--- src/rtl/mux_pkg.sv ---
// Shared constants for the registered N-to-1 multiplexer.
`timescale 1ns/1ps

package mux_pkg;

  // Values of the Mode input.
  localparam logic MUX_MODE_SELECT = 1'b0;
  localparam logic MUX_MODE_SCAN   = 1'b1;

endpackage

--- src/rtl/rr_pick.sv ---
// Rotate-priority search: returns the first set request at or above ptr_i,
// wrapping from N-1 back to 0. Purely combinational.
`timescale 1ns/1ps

module rr_pick #(
  parameter int unsigned N = 4,
  parameter int unsigned W = $clog2(N)
) (
  input  logic [N-1:0] req_i,
  input  logic [W-1:0] ptr_i,
  output logic         found_o,
  output logic [W-1:0] idx_o
);

  logic [2*N-1:0] req_dbl;
  logic [N-1:0]   req_rot;

  // Doubling the vector turns the wrap-around into a plain right shift.
  assign req_dbl = {req_i, req_i};
  assign req_rot = N'(req_dbl >> ptr_i);

  // Lowest set bit of the rotated vector, mapped back to a channel index.
  always_comb begin
    int unsigned pos;
    found_o = 1'b0;
    idx_o   = '0;
    pos     = 0;
    for (int unsigned k = 0; k < N; k++) begin
      if (!found_o && req_rot[k]) begin
        found_o = 1'b1;
        pos     = 32'(ptr_i) + k;
        if (pos >= N) pos = pos - N;
        idx_o   = W'(pos);
      end
    end
  end

endmodule

--- src/rtl/mux_nto1_reg.sv ---
// Registered N-to-1 multiplexer with valid/ready output stage, dual-rail
// select checking and round-robin scan mode.
// Build option: define MUX_SEL_CHECK_EN to check Select against _Select and
// drive SelError; otherwise _Select is ignored and SelError stays 0.
`timescale 1ns/1ps

module mux_nto1_reg
  import mux_pkg::*;
#(
  parameter int unsigned WIDTH    = 1,
  parameter int unsigned CHANNELS = 4,
  localparam int unsigned SEL_W   = $clog2(CHANNELS)
) (
  input  logic                      Clock,
  input  logic                      Reset,
  input  logic [CHANNELS*WIDTH-1:0] In,
  input  logic [CHANNELS-1:0]       InValid,
  output logic [CHANNELS-1:0]       InReady,
  input  logic [SEL_W-1:0]          Select,
  input  logic [SEL_W-1:0]          _Select,
  input  logic                      Mode,
  output logic [WIDTH-1:0]          Out,
  output logic [SEL_W-1:0]          OutChannel,
  output logic                      OutValid,
  input  logic                      OutReady,
  output logic                      SelError
);

  localparam int unsigned PadW = 1 << SEL_W;

  logic [SEL_W-1:0] ptr_q, ptr_d;
  logic [WIDTH-1:0] out_q, out_d;
  logic [SEL_W-1:0] out_ch_q, out_ch_d;
  logic             out_valid_q, out_valid_d;
  logic             sel_err_q, sel_err_d;

  logic             sel_in_range;
  logic             sel_ok;
  logic [PadW-1:0]  valid_pad;
  logic             scan_found;
  logic [SEL_W-1:0] scan_idx;
  logic             cand_found;
  logic [SEL_W-1:0] chosen;
  logic [WIDTH-1:0] chosen_data;
  logic             load;

  assign sel_in_range = (32'(Select) < CHANNELS);

`ifdef MUX_SEL_CHECK_EN
  assign sel_ok = sel_in_range && (Select == ~_Select);
`else
  assign sel_ok = sel_in_range;
  logic unused_sel_n;
  assign unused_sel_n = ^_Select;
`endif

  // Padded so an out-of-range Select never indexes past the valid vector.
  assign valid_pad = PadW'(InValid);

  rr_pick #(
    .N (CHANNELS),
    .W (SEL_W)
  ) u_rr_pick (
    .req_i   (InValid),
    .ptr_i   (ptr_q),
    .found_o (scan_found),
    .idx_o   (scan_idx)
  );

  // Candidate channel for this cycle, from the scan search or external select.
  always_comb begin
    if (Mode == MUX_MODE_SCAN) begin
      cand_found = scan_found;
      chosen     = scan_idx;
    end else begin
      cand_found = sel_ok && valid_pad[Select];
      chosen     = Select;
    end
  end

  assign load        = cand_found && (!out_valid_q || OutReady);
  assign chosen_data = In[32'(chosen)*WIDTH +: WIDTH];

  // One-hot grant to the channel being loaded; silent while in reset.
  always_comb begin
    InReady = '0;
    if (load && !Reset) InReady = CHANNELS'(1) << chosen;
  end

  // Output register, scan pointer and select-fault next state.
  always_comb begin
    ptr_d       = ptr_q;
    out_d       = out_q;
    out_ch_d    = out_ch_q;
    out_valid_d = out_valid_q;
    if (load) begin
      out_d       = chosen_data;
      out_ch_d    = chosen;
      out_valid_d = 1'b1;
      if (Mode == MUX_MODE_SCAN) begin
        ptr_d = (32'(chosen) == CHANNELS - 1) ? '0 : chosen + SEL_W'(1);
      end
    end else if (OutReady) begin
      out_valid_d = 1'b0;
    end
`ifdef MUX_SEL_CHECK_EN
    sel_err_d = (Mode == MUX_MODE_SELECT) && !sel_ok;
`else
    sel_err_d = 1'b0;
`endif
  end

  // State registers, cleared asynchronously by Reset.
  always_ff @(posedge Clock or posedge Reset) begin
    if (Reset) begin
      ptr_q       <= '0;
      out_q       <= '0;
      out_ch_q    <= '0;
      out_valid_q <= 1'b0;
      sel_err_q   <= 1'b0;
    end else begin
      ptr_q       <= ptr_d;
      out_q       <= out_d;
      out_ch_q    <= out_ch_d;
      out_valid_q <= out_valid_d;
      sel_err_q   <= sel_err_d;
    end
  end

  assign Out        = out_q;
  assign OutChannel = out_ch_q;
  assign OutValid   = out_valid_q;
  assign SelError   = sel_err_q;

endmodule

--- config.mk ---
export PLATFORM = ihp-sg13g2
export DESIGN_NAME = mux_nto1_reg
export DESIGN_NICKNAME = d
export VERILOG_FILES = /design/src/rtl/mux_pkg.sv /design/src/rtl/rr_pick.sv /design/src/rtl/mux_nto1_reg.sv
export SDC_FILE = /design/constraint.sdc
export NUM_CORES = 1
export LEC_CHECK = 0
export BUFFER_PORTS_ARGS = -buffer_cell sg13g2_buf_2
export CELL_PAD_IN_SITES_DETAIL_PLACEMENT = 1
export CELL_PAD_IN_SITES_GLOBAL_PLACEMENT = 1
export CORE_AREA = 18 18 81 84
export CTS_BUF_LIST = sg13g2_buf_4
export DETAILED_ROUTE_END_ITERATION = 8
export DIE_AREA = 0 0 99 102
export GPL_TIMING_DRIVEN = 0
export PLACE_DENSITY = 0.6
export SLEW_MARGIN = 20
export SYNTH_ARGS = -nofsm -noshare
export SYNTH_HDL_FRONTEND = slang
export SYNTH_SLANG_ARGS = --single-unit
--- constraint.sdc ---
create_clock -name Clock -period 1.15 [get_ports Clock]
set_input_delay 0.115 -clock Clock [delete_from_list [all_inputs] [get_ports Clock]]
set_output_delay 0.115 -clock Clock [all_outputs]
set_load 0.01 [all_outputs]
# Word level (Yosys, flattened, before mapping)
# Index checks and enable logic that the tools add are counted.
# totals
out_inout_bits	9
inputBits	16
wordCells	54
reg_bits	6
# op_classes
addsub	8
magnitude_cmp	5
n_shift	3
mux	20
reduce_logical	13
eq_ne	1
# op_table
op	count
2-bit two-way mux	10
3-bit >= comparator, second input constant	3
1-bit two-way mux	8
8-bit by 2-bit >> shifter with 4-bit output	1
2-bit by 1-bit subtractor with 2-bit output, second input constant	4
2-bit by 2-bit adder with 3-bit output, second input constant	2
1-bit logical AND	5
1-bit logical NOT	5
4-bit two-way mux	1
4-bit by 3-bit indexed part select with 1-bit output	1
1-bit by 2-bit left shift with 4-bit output, first input constant	1
2-bit by 1-bit adder with 3-bit output, second input constant	1
2-bit by 3-bit >= comparator with 1-bit output, second input constant	1
2-bit by 3-bit < comparator with 1-bit output, second input constant	1
2-bit by 1-bit adder with 2-bit output, second input constant	1
1-bit binary-select mux with 2-bit select	1
2-bit equality test, second input constant	1
2-bit AND reduction	1
2-bit nonzero test	1
1-bit logical OR	1

# Depth between registers and ports, before layout
# Gate-level depths: netlist of the first run.
# logic_depth
depth_word	15
mapped_depth	7
ltp_nobuf	6

# Hierarchy
# Synthesis of the first run repeated with hierarchy kept, for this count alone.
# hier_totals
hier_cells	46
hier_area_um2	791.1
# modules_own_cells
mod	cells_per_inst	area_per_inst_um2	seq_area_each_um2	instances
mux_nto1_reg	34	660.4	293.9	1
rr_pick	12	130.6	0.0	1

# Least setup slack after synthesis of the first run
# Ideal clock, no wire load.
# synth_path
kind	reg-to-reg
startpoint	register ptr_q[1]
endpoint	register out_q (netlist: Out)
path_stages_with_launch	8
setup_slack_ns	0.020
t_arrival_ns	1.008
synth_period_minus_slack_ns	1.130
n_path_buf	1
cell_sequence	dfrbpq_1 > nand2_1 > a21oi_1 > a21oi_1 > a221oi_1 > buf_2 > mux4_1 > mux2_1
# synth_via
elab_chain_cells	13
word_cells_on_any_way	34
# synth_lines
item	line	source
start, declared	mux_nto1_reg.sv:31	logic [SEL_W-1:0] ptr_q, ptr_d;
start signal, assigned	mux_nto1_reg.sv:122	ptr_q <= ptr_d;
branches (longest 13 deep; another with 2-bit by 1-bit adder with 3-bit output)	-	
end signal, assigned	mux_nto1_reg.sv:123	out_q <= out_d;
end, declared	mux_nto1_reg.sv:32	logic [WIDTH-1:0] out_q, out_d;
# Several ways; the timed one is not identified.
# A chain may end at the register's enable or synchronous reset.

# Worst setup path in the final report of the first run
# layout_path
startpoint	register ptr_q[1]
endpoint	output InReady[1]
# layout_via
elab_chain_cells	15
word_cells_on_any_way	36
# layout_lines
item	line	source
branches (longest 14 deep; another with 2-bit by 1-bit adder with 3-bit output)	-	
4-bit two-way mux *	mux_nto1_reg.sv:87	if (load && !Reset) InReady = CHANNELS'(1) << chosen;
end, declared	mux_nto1_reg.sv:18	output logic [CHANNELS-1:0] InReady,
# Mark *: on every way between the ends.

==> flow_summary.json, run 1 <==
{
  "clock.fmax_ghz": 0.781,
  "period_minus_slack_ns": 1.28,
  "setup_viol_count_final": 7,
  "drt_iter0_markers": 21,
  "place_congestion": 0.450,
  "wire_per_inst_um": 22.3,
  "syn_area_um2": 920,
  "powerDensity_nw_per_um2": 723,
  "clk_pin_slew_worst_paths_ns": 0.03,
  "drive_gt1_share_pct": 37.1,
  "fin_worst_skew_ns": 0.00110,
  "fill_cells": 321,
  "dp_slack_ns": -0.184,
  "yosys.cell_types.count": 24,
  "well_tap_count": 0,
  "maxSlewViolCount": 0,
  "path_cells": "buf_1 > nand2_1 > a21oi_1 > a21oi_1 > a221oi_1 > buf_2 > buf_1 > nor2_2 > buf_2",
  "min_to": "OutValid",
  "hp-class": "input pin to flop",
  "cts-root-buf": "buf_4",
  "avgSynthCellArea_um2": 14.2,
  "cp.arrival_ns": 1.17,
  "grt_max_degree": 9,
  "coreArea_um2": 4010,
  "syn-num-nets": 81,
  "drv_fanout": 0,
  "grt_pass1_vias": 558,
  "peakVddDrop_mv": 2.32,
  "diodes": 0,
  "syn2layout_area_growth_pct": 41.0,
  "drc": 0,
  "crit_slowest_cell": "dfrbpq_2",
  "grt_pass1_wl_mm": 3.67,
  "cp.required_ns": 1.03,
  "violations": "setup timing",
  "ctsHoldBuffers": 0,
  "worst-path-max-fanout": 7,
  "cp-end-kind": "output pin",
  "cts_tree": "built",
  "ant_nets": 0,
  "placementRows": 17,
  "rr_endpoint": "Out",
  "num_vias": 539,
  "yosysWarningCount": 1,
  "final-hold-violation-count": 0,
  "rsz0062_at_grt": "yes",
  "die_area_um2": 10100,
  "fin_ws_ns": -0.131,
  "hold-path-cell-count": 3,
  "htreeDepth": 1,
  "synth_top_flop_cell": "dfrbpq_1",
  "stdcell_count": 105,
  "r2r_cells": 8,
  "port_buffers": 20,
  "die_w_um": 99,
  "via_per_inst": 5.13,
  "cts_sinks": 6,
  "drv_cap": 0,
  "finalWirelength_mm": 2.34,
  "critical-path-max-stage-delay_ns": 0.22,
  "criticalPathCategory": "flop to output pin",
  "first_pass_iters": 4,
  "yosysSeqAreaShare_pct": 32.0,
  "num_io_pins": 25,
  "p_leak_uw": 0.163,
  "grt_overflow": 0,
  "fin_util_pct": 32.4,
  "cts_buffers": 3,
  "antenna_found_initial": 0,
  "dpl.hpwl_mm": 1.68,
  "final.period_utilization_pct": 111,
  "final_net_count": 123,
  "syn_inst": 65,
  "fin_total_pwr_uw": 938,
  "hp-start": "OutReady",
  "cp_top_family": "buffers and inverters",
  "outcome": "finished with violations",
  "grt_usage_pct": 3.32,
  "cts_buffer_depth": 2,
  "slew_headroom_pct": 93.9,
  "placedCellCount": 86,
  "regToRegStartpoint": "ptr_q[1]",
  "cp-start-kind": "flop",
  "crit_buf_inv": 4,
  "clock_latency_ns": 0.16,
  "initial_core_util_pct": 22.9,
  "dieHeight_um": 102,
  "ys_seq_elements": 6,
  "rrSetupSlack_ns": -0.11,
  "worst_pin_slew_ns": 0.154
}
## flip-flops by register name, summed over array words and instances, names as in the netlist
register / cells
OutChannel: 2
OutValid: 1
ptr_q: 2
Out: 1
## synthesized netlist by cell type (all sizes together), types with 2 or more instances
cell type  number  area, um^2
nand3           2        18.1
dfrbpq          6         294
mux4            2        76.2
and2            4        36.3
nor2            6        43.5
nand2           8        61.7
nor2b           6        54.4
buf             3        39.9
nand2b          3        27.2
inv             3        16.3
mux2            3        54.4
a21oi           3        27.2
o21ai           8        72.6
## report_power, final
| part | switching (uW) | internal [uW] |
|---|---|---|
| clock | 46.1 | 94.8 |
| combinational | 162 | 194 |
| sequential | 51.9 | 390 |
## per-layer routing
layer	vias up	global-route usage, %	part of all wire (%)	wire (um)
Metal5	-	0	0	0
Metal4	0	0	0.43	10
Metal3	4	4.01	34	802
Metal2	228	9.87	65	1530
Metal1	307	-	-	-
## cell families after synthesis
family / synth area share [%]
flops: 32.0
mux: 14.2
compound gates: 15.0
other cells: 0.789
buf+inv: 6.11
simple gates: 30.4
xor+xnor: 1.58
## worst max path at each step
stage,from,end,cells after the start
6_report,ptr_q[1],InReady[1],9
5_1_grt,ptr_q[1],InReady[3],8
4_1_cts,ptr_q[1],InReady[0],7
3_5_place_dp,InValid[2],InReady[1],9
3_3_place_gp,ptr_q[1],Out,6
2_1_floorplan,ptr_q[1],Out,7
## stage by stage
step	setup TNS [ns]	cell area (um^2)	hold slack (ns)
2_1_floorplan	0	920	0.273
3_3_place_gp	-0.290	1100	0.270
3_5_place_dp	-0.899	1110	0.276
4_1_cts	-0.380	1250	0.180
5_1_grt	-1.37	1300	0.200
6_report	-0.683	1300	0.180
## tightest hold or removal path: cells and delay by family
family,cells,cell delay (ns)
and+or+nand+nor,2,0.14
buffers and inverters,1,0.05
## layout by cell type, fill, tap and decap left out
cell,Yosys,final
a21o_1,1,1
nor2_1,6,3
buf_8,1,1
nor2_2,0,3
nand2_1,7,6
buf_1,1,13
mux2_1,3,3
nand3_1,2,2
a21oi_1,3,3
inv_1,3,2
and2_1,4,4
or2_1,1,1
dfrbpq_1,6,4
dfrbpq_2,0,2
a22oi_1,1,1
nand2_2,1,2
nor2b_1,6,6
tielo,1,1
o21ai_1,8,8
buf_2,1,26
buf_4,0,3
and3_1,1,1
a221oi_1,1,1
or4_2,1,1
xor2_1,1,1
mux4_1,2,2
nand2b_1,3,3
inv_2,0,1
## repair_timing
action / in CTS / in global routing
pin swaps: 2 / 9
setup buffers: 12 / 5
resized for setup: 6 / 5
hold endpoints to repair: 0 / 0
endpoints found under the setup margin: 6 / 7
## area by class of cell
type	count	area [um^2]	share of cell area, %
Multi-Input combinational cell	52	577	44.5
Timing Repair Buffer	37	314	24.2
Sequential cell	6	298	22.9
Clock buffer	3	43.5	3.36
Buffer	3	39.9	3.08
Inverter	3	18.1	1.40
Tie cell	1	7.26	0.559
Note: power is estimated with default switching activity, not from simulation.
==> inputs of run 2 (changes only) <==
Settings changed: PLACE_DENSITY 0.6 to not set, PLACE_DENSITY_LB_ADDON set to 0.1, SYNTH_HIERARCHICAL set to 1.
==> run 2 against run 1 <==
Net effect:
- clock-buffer cell count unchanged
- the flow still finishes with violations (setup timing)
- critical path type unchanged
- clock skew is 0.00066 ns lower
- flip-flop and latch count did not move
- critical endpoint is now InReady[0]
- combinational power down 28%
- critical path depth is 2 lower
- die area unchanged
==> flow_summary.json, run 2 <==
{
  "outcome": "finished with violations",
  "p_leak_uw": 0.175,
  "ys_seq_elements": 6,
  "rr_endpoint": "Out",
  "path_common_cell": "buf_2",
  "cp.required_ns": 1.03,
  "final_net_count": 98,
  "cp-start-kind": "flop",
  "hp-start": "OutReady",
  "rrSetupSlack_ns": -0.04,
  "first_pass_iters": 3,
  "cts_sinks": 6,
  "wire_per_inst_um": 25.4,
  "drt_iter0_markers": 9,
  "critical-path-max-stage-delay_ns": 0.22,
  "die_w_um": 99,
  "setup_viol_count_final": 5,
  "syn_area_um2": 791,
  "cts_tree": "built",
  "synth_top_flop_cell": "dfrbpq_1",
  "drc": 0,
  "synth_area_leaders": "dfrbpq_1 37%, mux4_1 9.6%, mux2_1 9.2%",
  "clk_pin_slew_worst_paths_ns": 0.03,
  "coreArea_um2": 4010,
  "grt_pass1_vias": 521,
  "num_io_pins": 25,
  "worst-path-max-fanout": 8,
  "path_cells": "nor2b_2 > a221oi_1 > buf_2 > buf_1 > a21o_1 > nor4_2 > buf_2",
  "synth_top_area_cell": "dfrbpq_1",
  "routedLengthmetal2_mm": 1.13,
  "port_buffers": 21,
  "final.period_utilization_pct": 110,
  "cp.arrival_ns": 1.15,
  "placementRows": 17,
  "ctsHoldBuffers": 0,
  "avgSynthCellArea_um2": 17.2,
  "tns_ns": -0.447,
  "final_common_cell": "buf_2",
  "worst_pin_slew_ns": 0.174,
  "grt_overflow": 0,
  "regToRegStartpoint": "ptr_q[1]",
  "drv_cap": 0,
  "crit_slowest_cell": "dfrbpq_2",
  "syn2layout_area_growth_pct": 46.6,
  "hold-path-cell-count": 3,
  "netlist.area_leader.share_pct": 37.2,
  "cts-root-buf": "buf_4",
  "place_congestion": 0.508,
  "drive_gt1_share_pct": 46.3,
  "die_area_um2": 10100,
  "violations": "setup timing",
  "drv_fanout": 0,
  "initial_core_util_pct": 19.7,
  "maxSlewViolCount": 0,
  "criticalPathCategory": "flop to output pin",
  "cts_buffers": 3,
  "slew_headroom_pct": 93.0,
  "yosysWarningCount": 4,
  "clock.fmax_ghz": 0.790,
  "syn-num-nets": 62,
  "cts_buffer_depth": 2,
  "fin_worst_skew_ns": 0.000441,
  "cp-end-kind": "output pin",
  "antenna_found_initial": 0,
  "grt_pass1_wl_mm": 3.25,
  "num_vias": 442,
  "syn_inst": 46,
  "ant_nets": 0,
  "finalWirelength_mm": 2.03,
  "r2r_cells": 6,
  "final-hold-violation-count": 0,
  "dpl.hpwl_mm": 1.57,
  "hp-class": "input pin to flop",
  "rsz0062_at_grt": "yes",
  "synth.most_common_cell": "dfrbpq_1",
  "mostFrequentLayoutCells": "23 x buf_2, 9 x buf_1, 4 x dfrbpq_1, 4 x mux2_1, 4 x nor4_2",
  "grt_max_degree": 9,
  "fin_ws_ns": -0.115,
  "via_per_inst": 5.53,
  "diodes": 0,
  "dieHeight_um": 102,
  "powerDensity_nw_per_um2": 680,
  "min_to": "OutValid",
  "clock_latency_ns": 0.16,
  "wl_metal4_um": 0,
  "peakVddDrop_mv": 1.53,
  "well_tap_count": 0,
  "wl_metal3_um": 901,
  "fill_cells": 305,
  "yosys.cell_types.count": 22,
  "period_minus_slack_ns": 1.27,
  "yosysSeqAreaShare_pct": 37.2,
  "synth_commonest_cells": "6 x dfrbpq_1, 5 x a21oi_1, 4 x mux2_1, 4 x nor4_1",
  "dp_slack_ns": -0.150,
  "htreeDepth": 1,
  "grt_usage_pct": 3.07
}
[run 2: power by group]
part	switching (uW)	internal, uW	total, uW
logic	116	141	257
clock network	48.2	94.9	143
registers	32.1	356	388
total	196	592	788
[run 2: worst max-delay path: cells and delay by family (launching register included)]
| kind | cells | cell delay [ns] |
|---|---|---|
| flops | 1 | 0.22 |
| simple gates | 2 | 0.24 |
| buf+inv | 3 | 0.30 |
| compound gates | 2 | 0.24 |
[run 2: kinds of logic after synthesis]
logic type / Yosys count / synth area share, %
AO/OA/AOI/OAI: 12 / 16.7
multiplexers: 6 / 18.8
AND/OR/NAND/NOR: 18 / 22.9
XOR/XNOR: 1 / 1.83
other: 1 / 0.917
buffers and inverters: 2 / 1.61
flip-flops: 6 / 37.2
[run 2: area by class of cell]
| type | instances | area [um^2] | share of cell area [%] |
|---|---|---|---|
| multi-input cells | 37 | 532 | 45.9 |
| inverters | 1 | 5.44 | 0.469 |
| flip-flops and latches | 6 | 298 | 25.7 |
| plain buffers | 1 | 7.26 | 0.626 |
| repair buffers | 31 | 267 | 23.0 |
| tie cells | 1 | 7.26 | 0.626 |
| clock buffers | 3 | 43.5 | 3.76 |
[run 2: timing repair]
item                                    in CTS  in global routing
pin swaps                                    4                  1
resized for setup                            8                  0
gates cloned                                 0                  0
setup buffers                               11                  1
endpoints found under the setup margin       6                  8
[run 2: layer usage]
| metal | vias up | track usage [%] | share of wire [%] |
|---|---|---|---|
| Metal5 | - | 0 | 0 |
| Metal2 | 194 | 7.95 | 56 |
| Metal3 | 0 | 4.65 | 44 |
| Metal4 | 0 | 0 | 0 |
| Metal1 | 248 | - | - |
[run 2: per-stage QoR]
step                hold slack [ns]  area, um^2  utilization (%)  power, uW  instances
floorplan                     0.272         791                -        514         46
global placement              0.309         982             24.5        602         67
detailed placement            0.312         982             24.5        602         67
CTS                           0.198        1150             28.7        795         79
global route                  0.221        1160             28.9        849         80
finish                        0.193        1160             28.9        788         80
[run 2: how the worst max path moves through the flow]
stage / startpoint / endpoint / slack (ns) / depth (start not counted)
6_report: ptr_q[1] / InReady[0] / -0.12 / 7
5_1_grt: ptr_q[1] / InReady[3] / -0.22 / 7
4_1_cts: ptr_q[1] / InReady[3] / -0.11 / 7
3_5_place_dp: ptr_q[1] / InReady[3] / -0.15 / 6
3_3_place_gp: ptr_q[1] / InReady[3] / -0.15 / 6
2_1_floorplan: ptr_q[1] / Out / 0.06 / 5
